`src/rtl/instr_fetch_unit.sv`:
```
// Fetch stage: owns the PC, reads program memory and presents words to the decoder.
// Optional fetch-timeout watchdog is built when FETCH_TIMEOUT_EN is defined.
module instr_fetch_unit #(
  parameter int PC_WIDTH       = 8,
  parameter int INSTR_WIDTH    = 9,
  parameter int RESET_VECTOR   = 0,
  parameter int TIMEOUT_CYCLES = 15
) (
  input  logic                   i_Clk,
  input  logic                   i_Reset,
  output logic [PC_WIDTH-1:0]    o_PM_Addr,
  output logic                   o_PM_Req,
  input  logic [INSTR_WIDTH-1:0] i_PM_Data,
  input  logic                   i_PM_Valid,
  input  logic                   i_Stall,
  input  logic                   i_Branch_Take,
  input  logic [PC_WIDTH-1:0]    i_Branch_Target,
  output logic [INSTR_WIDTH-1:0] o_Instruction,
  output logic                   o_Instr_Valid,
  output logic [PC_WIDTH-1:0]    o_PC,
  output logic                   o_Fetch_Err
);

  typedef enum logic [1:0] {
    IDLE,
    FETCH,
    HOLD
  } state_t;

  localparam logic [PC_WIDTH-1:0] PC_RST = PC_WIDTH'(RESET_VECTOR);
  localparam logic [PC_WIDTH-1:0] PC_ONE = PC_WIDTH'(1);

  state_t                 r_state;
  logic [PC_WIDTH-1:0]    r_pc;
  logic [PC_WIDTH-1:0]    r_opc;
  logic [INSTR_WIDTH-1:0] r_instr;
  logic                   r_valid;
  logic                   r_req;
  logic                   w_timeout;

`ifdef FETCH_TIMEOUT_EN
  localparam int CW = $clog2(TIMEOUT_CYCLES + 1);
  localparam logic [CW-1:0] CNT_LAST = CW'(TIMEOUT_CYCLES - 1);

  logic [CW-1:0] r_cnt;
  logic          r_err;

  assign w_timeout = (r_state == FETCH) && !i_PM_Valid
                     && (r_cnt == CNT_LAST);

  // Counter only runs while a request is left unanswered.
  always_ff @(posedge i_Clk or posedge i_Reset) begin
    if (i_Reset) begin
      r_cnt <= '0;
      r_err <= 1'b0;
    end else begin
      if (r_state != FETCH || i_Branch_Take
          || i_PM_Valid || w_timeout)
        r_cnt <= '0;
      else
        r_cnt <= r_cnt + CW'(1);
      if (w_timeout && !i_Branch_Take)
        r_err <= 1'b1;
    end
  end

  assign o_Fetch_Err = r_err;
`else
  assign w_timeout   = 1'b0;
  assign o_Fetch_Err = 1'b0;
`endif

  always_ff @(posedge i_Clk or posedge i_Reset) begin
    if (i_Reset) begin
      r_state <= IDLE;
      r_pc    <= PC_RST;
      r_opc   <= '0;
      r_instr <= '0;
      r_valid <= 1'b0;
      r_req   <= 1'b0;
    end else begin
      unique case (r_state)
        IDLE: begin
          r_state <= FETCH;
          r_req   <= 1'b1;
        end
        FETCH: begin
          if (i_Branch_Take) begin
            r_pc    <= i_Branch_Target;
            r_instr <= '0;
            r_valid <= 1'b0;
          end else if (i_PM_Valid) begin
            r_instr <= i_PM_Data;
            r_opc   <= r_pc;
            r_pc    <= r_pc + PC_ONE;
            r_valid <= 1'b1;
            r_req   <= 1'b0;
            r_state <= HOLD;
          end else if (w_timeout) begin
            r_instr <= '0;
            r_opc   <= r_pc;
            r_pc    <= r_pc + PC_ONE;
            r_valid <= 1'b1;
            r_req   <= 1'b0;
            r_state <= HOLD;
          end
        end
        HOLD: begin
          if (i_Branch_Take) begin
            r_pc    <= i_Branch_Target;
            r_instr <= '0;
            r_valid <= 1'b0;
            r_req   <= 1'b1;
            r_state <= FETCH;
          end else if (!i_Stall) begin
            r_valid <= 1'b0;
            r_req   <= 1'b1;
            r_state <= FETCH;
          end
        end
        default: begin
          r_state <= IDLE;
          r_req   <= 1'b0;
        end
      endcase
    end
  end

  assign o_PM_Addr     = r_pc;
  assign o_PM_Req      = r_req;
  assign o_Instruction = r_instr;
  assign o_Instr_Valid = r_valid;
  assign o_PC          = r_opc;

endmodule
```
`config.mk`:
```
export PLATFORM = ihp-sg13g2
export DESIGN_NAME = instr_fetch_unit
export DESIGN_NICKNAME = d
export VERILOG_FILES = /design/src/rtl/instr_fetch_unit.sv
export SDC_FILE = /design/constraint.sdc
export NUM_CORES = 1
export LEC_CHECK = 0
export BUFFER_PORTS_ARGS = -buffer_cell sg13g2_buf_2
export CAP_MARGIN = 20
export CORE_MARGIN = 22
export CORE_UTILIZATION = 45
export DETAILED_ROUTE_END_ITERATION = 12
export PLACE_DENSITY_LB_ADDON = 0.15
export SYNTH_ARGS = -nofsm -noshare
export SYNTH_HDL_FRONTEND = slang
export SYNTH_SLANG_ARGS = --single-unit
```
`constraint.sdc`:
```
create_clock -name i_Clk -period 2 [get_ports i_Clk]
set_input_delay 0.4 -clock i_Clk [delete_from_list [all_inputs] [get_ports i_Clk]]
set_output_delay 0.4 -clock i_Clk [all_outputs]
set_load 0.005 [all_outputs]
```
==> out/metrics.csv, run 1 <==
stage,metric,value,unit
outcome,status,"complete, no violations",
timing,slew margin rel.,84.3,%
setup_path,critical path class,in2reg,
global_routing,Metal4 Use GR,0,%
min_path,min-delay src,o_Instruction[5]$_DFFE_PP0P_,
setup_path,worst-case reg-to-reg path depth,6,
finish,Filler cells,313,
finish,register area,1370,sq um
timing,# setup viols final,0,
logic_synthesis,area share of xor/xnor cells in the synthesized design,0,%
clocking,CTS tree,done,
timing,Slew Limit Fails,0,
global_routing,number of global-route vias before repair,1198,
floorplanning,Die Span Y,119,um
drt,Metal4 Routed Length,197,um
min_path,Hold Path Class,reg2reg,
global_routing,gr busiest metal,Metal2,
floorplanning,total core area,5380,sq um
setup_path,CP Data Required Time,2.08,ns
setup_path,"most used cell, CP",o21ai_1,
finish,number of diodes,0,
drt,Initial DRC Count,61,
timing,Worst Skew,0.00246,ns
setup_path,critical path's top delay family,compound AO/OA/AOI/OAI gates,
floorplanning,Starting Density,47.1,%
clocking,clock-pin slew on the worst setup and hold paths,0.05,ns
clocking,post-CTS sizing,0,
setup_path,CP Cell Sequence,"buf_2, buf_1, o21ai_1, o21ai_1, mux2_1, nand2b_1",
clocking,CTS Hold Buffers Added,0,
drt,routed length on Metal2,2.81,mm
logic_synthesis,synthesis-stage register bit count,28,
setup_path,CP endpoint kind,flip-flop,
logic_synthesis,proportion of synthesized area in mux cells,7.16,%
global_routing,largest net degree at the start of global routing,9,
logic_synthesis,mean area per synthesized cell,17.3,sq um
global_routing,GR Util Metal2,13.9,%
timing,final setup TNS,0,ns
drt,WL/cell,26.3,um
clocking,total CTS buffers,5,
floorplanning,Die X-Extent,119,um
setup_path,"critical path fanouts, max",8,
finish,P&R area growth vs syn,19.8,%
logic_synthesis,"Cell Area, Synth",2530,sq um
min_path,WHS Path Cells,2,
drt,WL Metal3,2.34,mm
setup_path,CP Buf/Inv Count,2,
clocking,Post-CTS Setup Bufs,0,
drt,first-pass iteration count of the detailed router,4,
setup_path,R2R Setup Slk,0.73,ns
drt,DR vias/cell,6.09,
setup_path,Critical R2R Capture,o_PM_Addr[7]$_DFFE_PP0P_,
timing,part of the cycle the worst path needs,63.7,%
clocking,htree depth,2,
timing,Final min period,1.27,ns
power_and_ir_drop,pwr dens,531,nW/um^2
logic_synthesis,Post-Synthesis Cells,146,
logic_synthesis,share of the synthesized area in the top cell type,54.2,%
power_and_ir_drop,Overall Power,1.61,mW
global_routing,antenna violations before repair,0,
timing,final count of hold timing violations,0,
timing,fmax,785,MHz
finish,Multi-input gate area,1000,sq um
logic_synthesis,top post-synthesis cells by count,"28 x dfrbpq_1, 23 x o21ai_1, 22 x nand2_1",
finish,Final Cell Area,3030,sq um
placement,Final GP Congestion,0.512,
finish,Final #Nets,227,
logic_synthesis,Area contributors post-synth,"dfrbpq_1 54%, o21ai_1 8.2%, mux2_1 7.2%",
min_path,Hold Crit Endpoint,o_Instruction[5]$_DFFE_PP0P_,
logic_synthesis,compound-cell area share of the yosys netlist,14.1,%
logic_synthesis,"count leader, synth",dfrbpq_1,
placement,input/output buffers,48,
setup_path,worst-path cell with the longest stage delay,o21ai_1,
clocking,Clock Sinks,28,
finish,share of cells above drive strength 1,27.1,%
floorplanning,die area,14200,sq um
logic_synthesis,"Seq/Total Area, Yosys",54.2,%
global_routing,Metal3 Use GR,8.10,%
clocking,clock tree buffer depth,2,
timing,worst slew pin tran,0.393,ns
drt,DRC,0,
drt,antenna violation net count after detailed routing,0,
setup_path,Worst path max stage delay,0.33,ns
finish,post-layout util,56.4,%
logic_synthesis,Yosys warnings,1,
placement,placed inst area,2960,sq um
logic_synthesis,largest family of logic cells by synthesized area,simple AND/OR/NAND/NOR gates,
global_routing,global-route wire length before repair,8.16,mm
placement,DPL Wire Length,4.31,mm
timing,RSZ-0062 raised after global routing,false,
floorplanning,io pins,50,
logic_synthesis,Synth Flop Type,dfrbpq_1,
setup_path,Worst Path Arrival,1.36,ns
logic_synthesis,post-synthesis simple-gate area fraction,18.3,%
logic_synthesis,"area leader, netlist",dfrbpq_1,
clocking,Root Driver,buf_4,
logic_synthesis,syn nets,168,
floorplanning,Rows,19,
floorplanning,n_taps,0,
power_and_ir_drop,worst vdd ir,6020,uV
global_routing,Overflow after GRT,0,
drt,vias,1237,
setup_path,Startpoint Class,primary input,
global_routing,GRT Resource Usage Total,5.32,%
power_and_ir_drop,static leakage,161,nW
setup_path,worst r2r src,o_PM_Req$_DFFE_PP0P_,
timing,max-fanout violation count,0,
drt,Post-Route WL,5.34,mm
run,Max Cap Viol,0,
logic_synthesis,Unique masters post-synth,27,
clocking,Skew-Pair Late Insertion Delay,0.19,ns
==> layer usage <==
layer	share of wire, %	up-vias
Metal1	-	645
Metal2	53	548
Metal3	44	44
Metal4	3.7	0
Metal5	0	-
==> final cells by class <==
class,instances,area share [%]
Clock buffer,5,2.39
Inverter,9,1.61
Multi-Input combinational cell,99,33.1
Sequential cell,28,45.2
Tie cell,1,0.239
Timing Repair Buffer,61,17.5
==> how the worst max path moves through the flow <==
stage	from	end	slack (ns)	depth (start not counted)
after detailed placement	i_Branch_Take	o_PM_Addr[0]$_DFFE_PP0P_	0.55	6
after CTS	o_PM_Req$_DFFE_PP0P_	o_PM_Addr[7]$_DFFE_PP0P_	0.72	6
after global routing	o_PM_Req$_DFFE_PP0P_	o_PM_Addr[7]$_DFFE_PP0P_	0.62	6
after floorplan	i_Branch_Take	o_PM_Addr[0]$_DFFE_PP0P_	0.85	5
final	i_Branch_Take	o_PM_Addr[0]$_DFFE_PP0P_	0.73	6
after global placement	i_Branch_Take	o_PM_Addr[0]$_DFFE_PP0P_	0.59	6
==> registers in the layout (all words and copies together) (netlist names) <==
| name | cells |
|---|---|
| o_Instruction | 9 |
| o_Instr_Valid | 1 |
| o_PM_Addr | 8 |
| o_PC | 8 |
| o_PM_Req | 1 |
| r_state | 1 |
==> layout by cell type (no fill, tap or decap), types with 3 or more instances in the layout <==
master	instances
buf_2	48
dfrbpq_1	28
o21ai_1	23
nand2_1	22
buf_1	13
mux2_1	10
inv_1	9
a22oi_1	7
buf_4	5
nand3_1	4
nor3_1	4
or2_1	3
nor2_1	3
and2_1	3
and3_1	3
==> worst min-delay path, cell delays in order (launching register included) <==
cell      delay [ns]
dfrbpq_1        0.18
nand2_1         0.04
o21ai_1         0.04
==> report_power, final <==
group | total [mW] | internal, mW | switching (mW)
Combinational | 0.344 | 0.188 | 0.157
Sequential | 1.06 | 0.973 | 0.0872
Clock | 0.206 | 0.0926 | 0.113
==> per-stage QoR <==
step | worst slack (ns) | std cells | hold WS [ns]
after floorplan | 0.846 | 146 | 0.270
after global placement | 0.593 | 198 | 0.271
after detailed placement | 0.547 | 198 | 0.275
after CTS | 0.716 | 203 | 0.289
after global routing | 0.618 | 203 | 0.297
final | 0.725 | 203 | 0.286
==> cells by family (layout without fill, tap and decap cells) <==
| logic type | Yosys count | count (layout) |
|---|---|---|
| simple gates | 53 | 53 |
| compound gates | 36 | 36 |
| flops | 28 | 28 |
| buf+inv | 18 | 75 |
| mux | 10 | 10 |
| other cells | 1 | 1 |
(Power assumes the default switching activity.)
==> inputs of run 2 (changes only) <==
==> constraint.sdc (replaced) <==
create_clock -name i_Clk -period 1.1 [get_ports i_Clk]
set_input_delay 0.22 -clock i_Clk [delete_from_list [all_inputs] [get_ports i_Clk]]
set_output_delay 0.22 -clock i_Clk [all_outputs]
set_load 0.005 [all_outputs]
==> run 2 against run 1 <==
Non-clock buffer count up 8. Critical path depth up 1. Clock power up 80%. Critical path type is now reg2reg. Critical endpoint is now o_Instruction[2]$_DFFE_PP0P_. Highest routed layer unchanged.
==> out/metrics.csv, run 2 (same netlist as run 1, synthesis figures left out) <==
stage,metric,value,unit,change
outcome,status,"complete, no violations",,
finish,register area,1370,sq um,unchanged
timing,final count of hold timing violations,0,,unchanged
floorplanning,Rows,19,,unchanged
clocking,CTS tree,done,,
power_and_ir_drop,pwr dens,943,nW/um^2,+78%
drt,vias,1244,,+0.57%
setup_path,Startpoint Class,flip-flop,,
finish,number of diodes,0,,unchanged
min_path,min-delay src,i_PM_Data[6],,
clocking,htree depth,2,,unchanged
floorplanning,Die X-Extent,119,um,unchanged
timing,slew margin rel.,90.8,%,+6.5 points
min_path,WHS Path Cells,3,,+1
floorplanning,die area,14200,sq um,unchanged
floorplanning,Die Span Y,119,um,unchanged
clocking,Post-CTS Setup Bufs,0,,unchanged
floorplanning,n_taps,0,,unchanged
floorplanning,io pins,50,,unchanged
timing,setup ws final,0.0658,ns,-0.660 ns
placement,Setup Slack @ Placement,0.0364,ns,-0.511 ns
timing,fmax,967,MHz,
setup_path,worst-case reg-to-reg path depth,7,,+1
clocking,total CTS buffers,5,,unchanged
setup_path,CP Data Required Time,1.16,ns,-0.92 ns
setup_path,worst r2r src,r_state[1]$_DFFE_PP0P_,,
setup_path,worst-path cell with the longest stage delay,dfrbpq_1,,
timing,part of the cycle the worst path needs,94.0,%,
clocking,Skew-Pair Late Insertion Delay,0.20,ns,about the same
clocking,clock tree buffer depth,2,,unchanged
finish,Final Non-Filler Cells,211,,+3.9%
drt,antenna violation net count after detailed routing,0,,unchanged
setup_path,Worst path max stage delay,0.20,ns,-0.13 ns
setup_path,"most used cell, CP",buf_1,,
timing,# setup viols final,0,,unchanged
setup_path,R2R Setup Slk,0.07,ns,-0.66 ns
finish,Multi-input gate area,1010,sq um,+0.54%
setup_path,Worst Path Arrival,1.10,ns,-0.26 ns
finish,max reg flops,9,,unchanged
drt,first-pass iteration count of the detailed router,4,,unchanged
setup_path,Critical R2R Capture,o_Instruction[2]$_DFFE_PP0P_,,
finish,Final #Nets,235,,+3.5%
finish,post-layout util,58.2,%,+1.8 points
power_and_ir_drop,static leakage,156,nW,-2.7%
finish,Final Cell Area,3130,sq um,+3.2%
clocking,CTS Hold Buffers Added,0,,unchanged
global_routing,Overflow after GRT,0,,unchanged
timing,max-fanout violation count,0,,unchanged
setup_path,"critical path fanouts, max",8,,unchanged
setup_path,CP Buf/Inv Count,3,,+1
placement,input/output buffers,48,,unchanged
drt,DRC,0,,unchanged
floorplanning,Starting Density,47.1,%,unchanged
timing,Slew Limit Fails,0,,unchanged
clocking,Clock Sinks,28,,unchanged
drt,Post-Route WL,5.43,mm,+1.6%
clocking,post-CTS sizing,0,,unchanged
drt,WL/cell,25.7,um,-2.3%
global_routing,antenna violations before repair,0,,unchanged
power_and_ir_drop,worst vdd ir,6950,uV,+16%
global_routing,number of global-route vias before repair,1278,,+6.7%
setup_path,CP endpoint kind,flip-flop,,
finish,Filler cells,307,,-1.9%
drt,Initial DRC Count,70,,+15%
timing,RSZ-0062 raised after global routing,false,,
placement,Final GP Congestion,0.520,,+1.5%
global_routing,global-route wire length before repair,8.27,mm,+1.3%
min_path,Hold Crit Endpoint,o_Instruction[6]$_DFFE_PP0P_,,
setup_path,critical path class,reg2reg,,
clocking,clock-pin slew on the worst setup and hold paths,0.05,ns,about the same
timing,final setup TNS,0,ns,unchanged
drt,DR vias/cell,5.90,,-3.2%
timing,Worst Skew,0.00584,ns,+0.00339 ns
timing,worst hold margin,0.193,ns,-0.0929 ns
placement,DP Cell Count,206,,+4.0%
clocking,Root Driver,buf_4,,
finish,"commonest non-fill, non-tap cell in the layout",buf_2,,
run,Max Cap Viol,0,,unchanged
placement,placed inst area,3050,sq um,+3.1%
setup_path,CP Cell Sequence,"buf_1, nor2b_1, a22oi_1, buf_8, buf_1, nand2_1, o21ai_1",,
finish,share of cells above drive strength 1,28.4,%,+1.3 points
placement,DPL Wire Length,4.42,mm,+2.7%
min_path,Hold Path Class,in2reg,,
finish,P&R area growth vs syn,23.6,%,
global_routing,largest net degree at the start of global routing,9,,unchanged
global_routing,GRT Resource Usage Total,5.34,%,+0.022 points
timing,worst slew pin tran,0.230,ns,-0.163 ns
power_and_ir_drop,Overall Power,2.95,mW,+84%
setup_path,critical path's top delay family,buffers and inverters,,
timing,Final min period,1.03,ns,
finish,most frequent cells in the layout,"49 x buf_2, 28 x dfrbpq_1, 23 x o21ai_1",,
floorplanning,total core area,5380,sq um,unchanged
[run 2: cell types whose count changed in the layout (fill, tap and decap cells not counted), sizes merged]
cell	change
buf	+8
[run 2: tightest hold or removal path: cells and delay by family]
| kind | cells | cell delay (ns) |
|---|---|---|
| buf+inv | 1 | 0.06 |
| simple gates | 1 | 0.03 |
| compound gates | 1 | 0.05 |
[run 2: cell type report]
class,instances,share of cell area [%]
tie,1,0.232
clock buffer,5,2.32
inverter,9,1.56
sequential,28,43.8
multi-input combinational,99,32.2
timing repair buffer,69,19.9
[run 2: power by group]
| part | internal, mW | total (mW) | switching, mW |
|---|---|---|---|
| Clock | 0.168 | 0.371 | 0.203 |
| Sequential | 1.77 | 1.93 | 0.162 |
| Combinational | 0.366 | 0.653 | 0.287 |
[run 2: worst max-delay path by stage]
stage,from,to,slack (ns),cells after the start
CTS,r_state[1]$_DFFE_PP0P_,o_PM_Addr[4]$_DFFE_PP0P_,0.07,5
detailed placement,i_Branch_Take,o_Instruction[2]$_DFFE_PP0P_,0.04,7
floorplan,i_Branch_Take,o_PM_Addr[0]$_DFFE_PP0P_,0.13,5
global placement,i_Branch_Take,o_Instruction[1]$_DFFE_PP0P_,0.08,7
finish,r_state[1]$_DFFE_PP0P_,o_Instruction[2]$_DFFE_PP0P_,0.07,7
global route,o_PM_Req$_DFFE_PP0P_,o_PM_Addr[4]$_DFFE_PP0P_,0.01,5
[run 2: per-layer routing]
metal   wire [um]  vias to the layer above  part of all wire [%]  GRT usage, %
Metal5          0                        -                     0             0
Metal4         92                        0                   1.7             0
Metal3       2400                       20                    44          8.35
Metal2       2930                      565                    54          13.7
Metal1          -                      659                     -             -
==> inputs of run 3 (changes only) <==
--- a/config.mk
+++ b/config.mk
@@ -11,6 +11,7 @@
 export CORE_UTILIZATION = 45
 export DETAILED_ROUTE_END_ITERATION = 12
 export PLACE_DENSITY_LB_ADDON = 0.15
+export REMOVE_ABC_BUFFERS = 1
 export SYNTH_ARGS = -nofsm -noshare
 export SYNTH_HDL_FRONTEND = slang
 export SYNTH_SLANG_ARGS = --single-unit
==> run 3 against run 2 <==
Clock power grew 2%. Die area is the same. Worst hold slack lost 0.0018 ns. Global-route usage grew 0.17 points. Combinational power is essentially flat. Sequential power is essentially flat. Flip-flop and latch count is the same. Count of clock-buffer cells in the layout is the same. Cell area grew 0.41%. Sequential share of layout area shrank 0.18 points.
==> out/metrics.csv, run 3 (same netlist as run 1, synthesis figures left out) <==
stage,metric,value,unit,change
outcome,status,"complete, no violations",,
finish,Final #Nets,237,,+0.85%
drt,antenna violation net count after detailed routing,0,,unchanged
floorplanning,io pins,50,,unchanged
setup_path,worst-path cell with the longest stage delay,dfrbpq_1,,
floorplanning,Die Span Y,119,um,unchanged
timing,part of the cycle the worst path needs,93.0,%,-1.1 points
drt,first-pass iteration count of the detailed router,4,,unchanged
power_and_ir_drop,worst vdd ir,3890,uV,-44%
timing,final count of hold timing violations,0,,unchanged
timing,setup ws final,0.0774,ns,+0.0117 ns
clocking,htree depth,2,,unchanged
floorplanning,n_taps,0,,unchanged
global_routing,largest net degree at the start of global routing,9,,unchanged
finish,max reg flops,9,,unchanged
setup_path,Worst Path Arrival,1.09,ns,about the same
clocking,Root Driver,buf_4,,
timing,Final min period,1.02,ns,-0.0117 ns
power_and_ir_drop,Overall Power,2.95,mW,about the same
placement,Final GP Congestion,0.514,,-1.2%
finish,Final Non-Filler Cells,213,,+0.95%
finish,Multi-input gate area,1010,sq um,+0.18%
finish,number of diodes,0,,unchanged
drt,routed length on Metal2,3.05,mm,+4.1%
finish,Filler cells,312,,+1.6%
floorplanning,die area,14200,sq um,unchanged
placement,Setup Slack @ Placement,0.0430,ns,+0.00659 ns
clocking,clock tree buffer depth,2,,unchanged
clocking,total CTS buffers,5,,unchanged
drt,WL Metal3,2.37,mm,-1.3%
drt,vias,1246,,+0.16%
drt,Post-Route WL,5.53,mm,+1.9%
clocking,CTS tree,done,,
global_routing,number of global-route vias before repair,1280,,+0.16%
run,Max Cap Viol,0,,unchanged
power_and_ir_drop,sequential fraction of design power,65.1,%,-0.2 points
floorplanning,total core area,5380,sq um,unchanged
clocking,CTS Hold Buffers Added,0,,unchanged
placement,DP Cell Count,206,,unchanged
power_and_ir_drop,Pint,2.30,mW,-0.20%
timing,worst slew pin tran,0.183,ns,-0.0471 ns
setup_path,CP endpoint kind,flip-flop,,
setup_path,Worst path max stage delay,0.26,ns,+0.06 ns
setup_path,worst-case reg-to-reg path depth,5,,-2
min_path,Hold Path Class,in2reg,,
setup_path,CP Cell Sequence,"nor2b_2, buf_1, or2_1, a21o_1, a22oi_1",,
global_routing,Metal3 Use GR,8.58,%,+0.23 points
drt,DRC,0,,unchanged
timing,max-fanout violation count,0,,unchanged
floorplanning,Rows,19,,unchanged
setup_path,Startpoint Class,flip-flop,,
power_and_ir_drop,Clk pwr share,12.8,%,+0.2 points
power_and_ir_drop,P_sw,653,uW,+0.30%
finish,share of cells above drive strength 1,31.0,%,+2.5 points
floorplanning,Starting Density,47.1,%,unchanged
power_and_ir_drop,pwr dens,939,nW/um^2,-0.50%
finish,P&R area growth vs syn,24.1,%,
global_routing,Overflow after GRT,0,,unchanged
setup_path,CP Data Required Time,1.16,ns,about the same
timing,slew margin rel.,92.7,%,+1.9 points
min_path,WHS Path Cells,3,,unchanged
global_routing,Metal4 Use GR,0,%,unchanged
power_and_ir_drop,combinational share of power,22.1,%,about the same
power_and_ir_drop,static leakage,154,nW,-1.1%
drt,Metal4 Routed Length,102,um,+11%
floorplanning,Die X-Extent,119,um,unchanged
finish,register area,1370,sq um,unchanged
timing,Slew Limit Fails,0,,unchanged
timing,fmax,978,MHz,+1.1%
drt,WL/cell,26.0,um,+0.92%
clocking,Skew-Pair Late Insertion Delay,0.19,ns,about the same
global_routing,GR Util Metal2,14.2,%,+0.51 points
finish,most frequent cells in the layout,"56 x buf_2, 28 x dfrbpq_1, 23 x o21ai_1",,
setup_path,"critical path fanouts, max",8,,unchanged
global_routing,gr busiest metal,Metal2,,
finish,"commonest non-fill, non-tap cell in the layout",buf_2,,
clocking,clock-pin slew on the worst setup and hold paths,0.05,ns,about the same
global_routing,GRT Resource Usage Total,5.51,%,+0.17 points
setup_path,critical path class,reg2reg,,
placement,DPL Wire Length,4.43,mm,+0.25%
global_routing,antenna violations before repair,0,,unchanged
timing,Worst Skew,0.00415,ns,-0.00169 ns
global_routing,global-route wire length before repair,8.57,mm,+3.7%
finish,post-layout util,58.5,%,+0.24 points
power_and_ir_drop,switch share,22.1,%,+0.085 points
placement,input/output buffers,48,,unchanged
clocking,Clock Sinks,28,,unchanged
timing,# setup viols final,0,,unchanged
drt,Initial DRC Count,51,,-27%
drt,DR vias/cell,5.85,,-0.78%
[run 3: power groups by stage]
| stage | Sequential (mW) | Clock [mW] | Combinational, mW |
|---|---|---|---|
| after floorplan | 1.92 | 0 | 0.284 |
| after global routing | 1.96 | 0.418 | 0.733 |
| final | 1.92 | 0.377 | 0.652 |
| after global placement | 1.93 | 0 | 0.649 |
| after CTS | 1.93 | 0.386 | 0.666 |
| after detailed placement | 1.95 | 0 | 0.659 |
[run 3: worst paths after layout]
| kind | from | endpoint | slack [ns] |
|---|---|---|---|
| worst max-delay path | o_PM_Req$_DFFE_PP0P_ | o_PM_Addr[2]$_DFFE_PP0P_ | 0.08 |
| worst max register to register | o_PM_Req$_DFFE_PP0P_ | o_PM_Addr[2]$_DFFE_PP0P_ | 0.08 |
| worst min register to register | o_Instruction[4]$_DFFE_PP0P_ | o_Instruction[4]$_DFFE_PP0P_ | 0.29 |
| max in group asynchronous | i_Reset | o_Instruction[4]$_DFFE_PP0P_ | 0.48 |
| min in group asynchronous | i_Reset | o_PM_Addr[0]$_DFFE_PP0P_ | 0.39 |
| worst min-delay path | i_PM_Data[4] | o_Instruction[4]$_DFFE_PP0P_ | 0.19 |
[run 3: repair_timing]
action | 4_1_cts | 5_1_grt
gates resized for setup | 0 | 3
endpoints found under the setup margin | 0 | 13
setup buffers | 0 | 2
[run 3: cell type report]
cell class	count	share of cell area, %
clock buffer	5	2.31
multi-input combinational	99	32.1
inverter	9	1.56
tie	1	0.231
timing repair buffer	71	20.1
sequential	28	43.6
[run 3: worst max-delay path, delay by kind of cell (launching register included)]
kind            cells  cell delay (ns)
flops               1             0.26
buf+inv             1             0.10
simple gates        2             0.27
compound gates      2             0.26
[run 3: routing by layer]
metal	share of wire (%)	vias up
Metal3	43	21
Metal5	0	-
Metal4	1.8	0
Metal2	55	562
Metal1	-	663
[run 3: metrics by stage]
stage / TNS, ns / hold WS [ns] / cell area [sq um]
after detailed placement: 0 / 0.275 / 3050
after floorplan: -3.58 / 0.270 / 2430
after global placement: 0 / 0.270 / 3050
after CTS: 0 / 0.182 / 3120
final: 0 / 0.191 / 3140
after global routing: -0.00300 / 0.181 / 3140
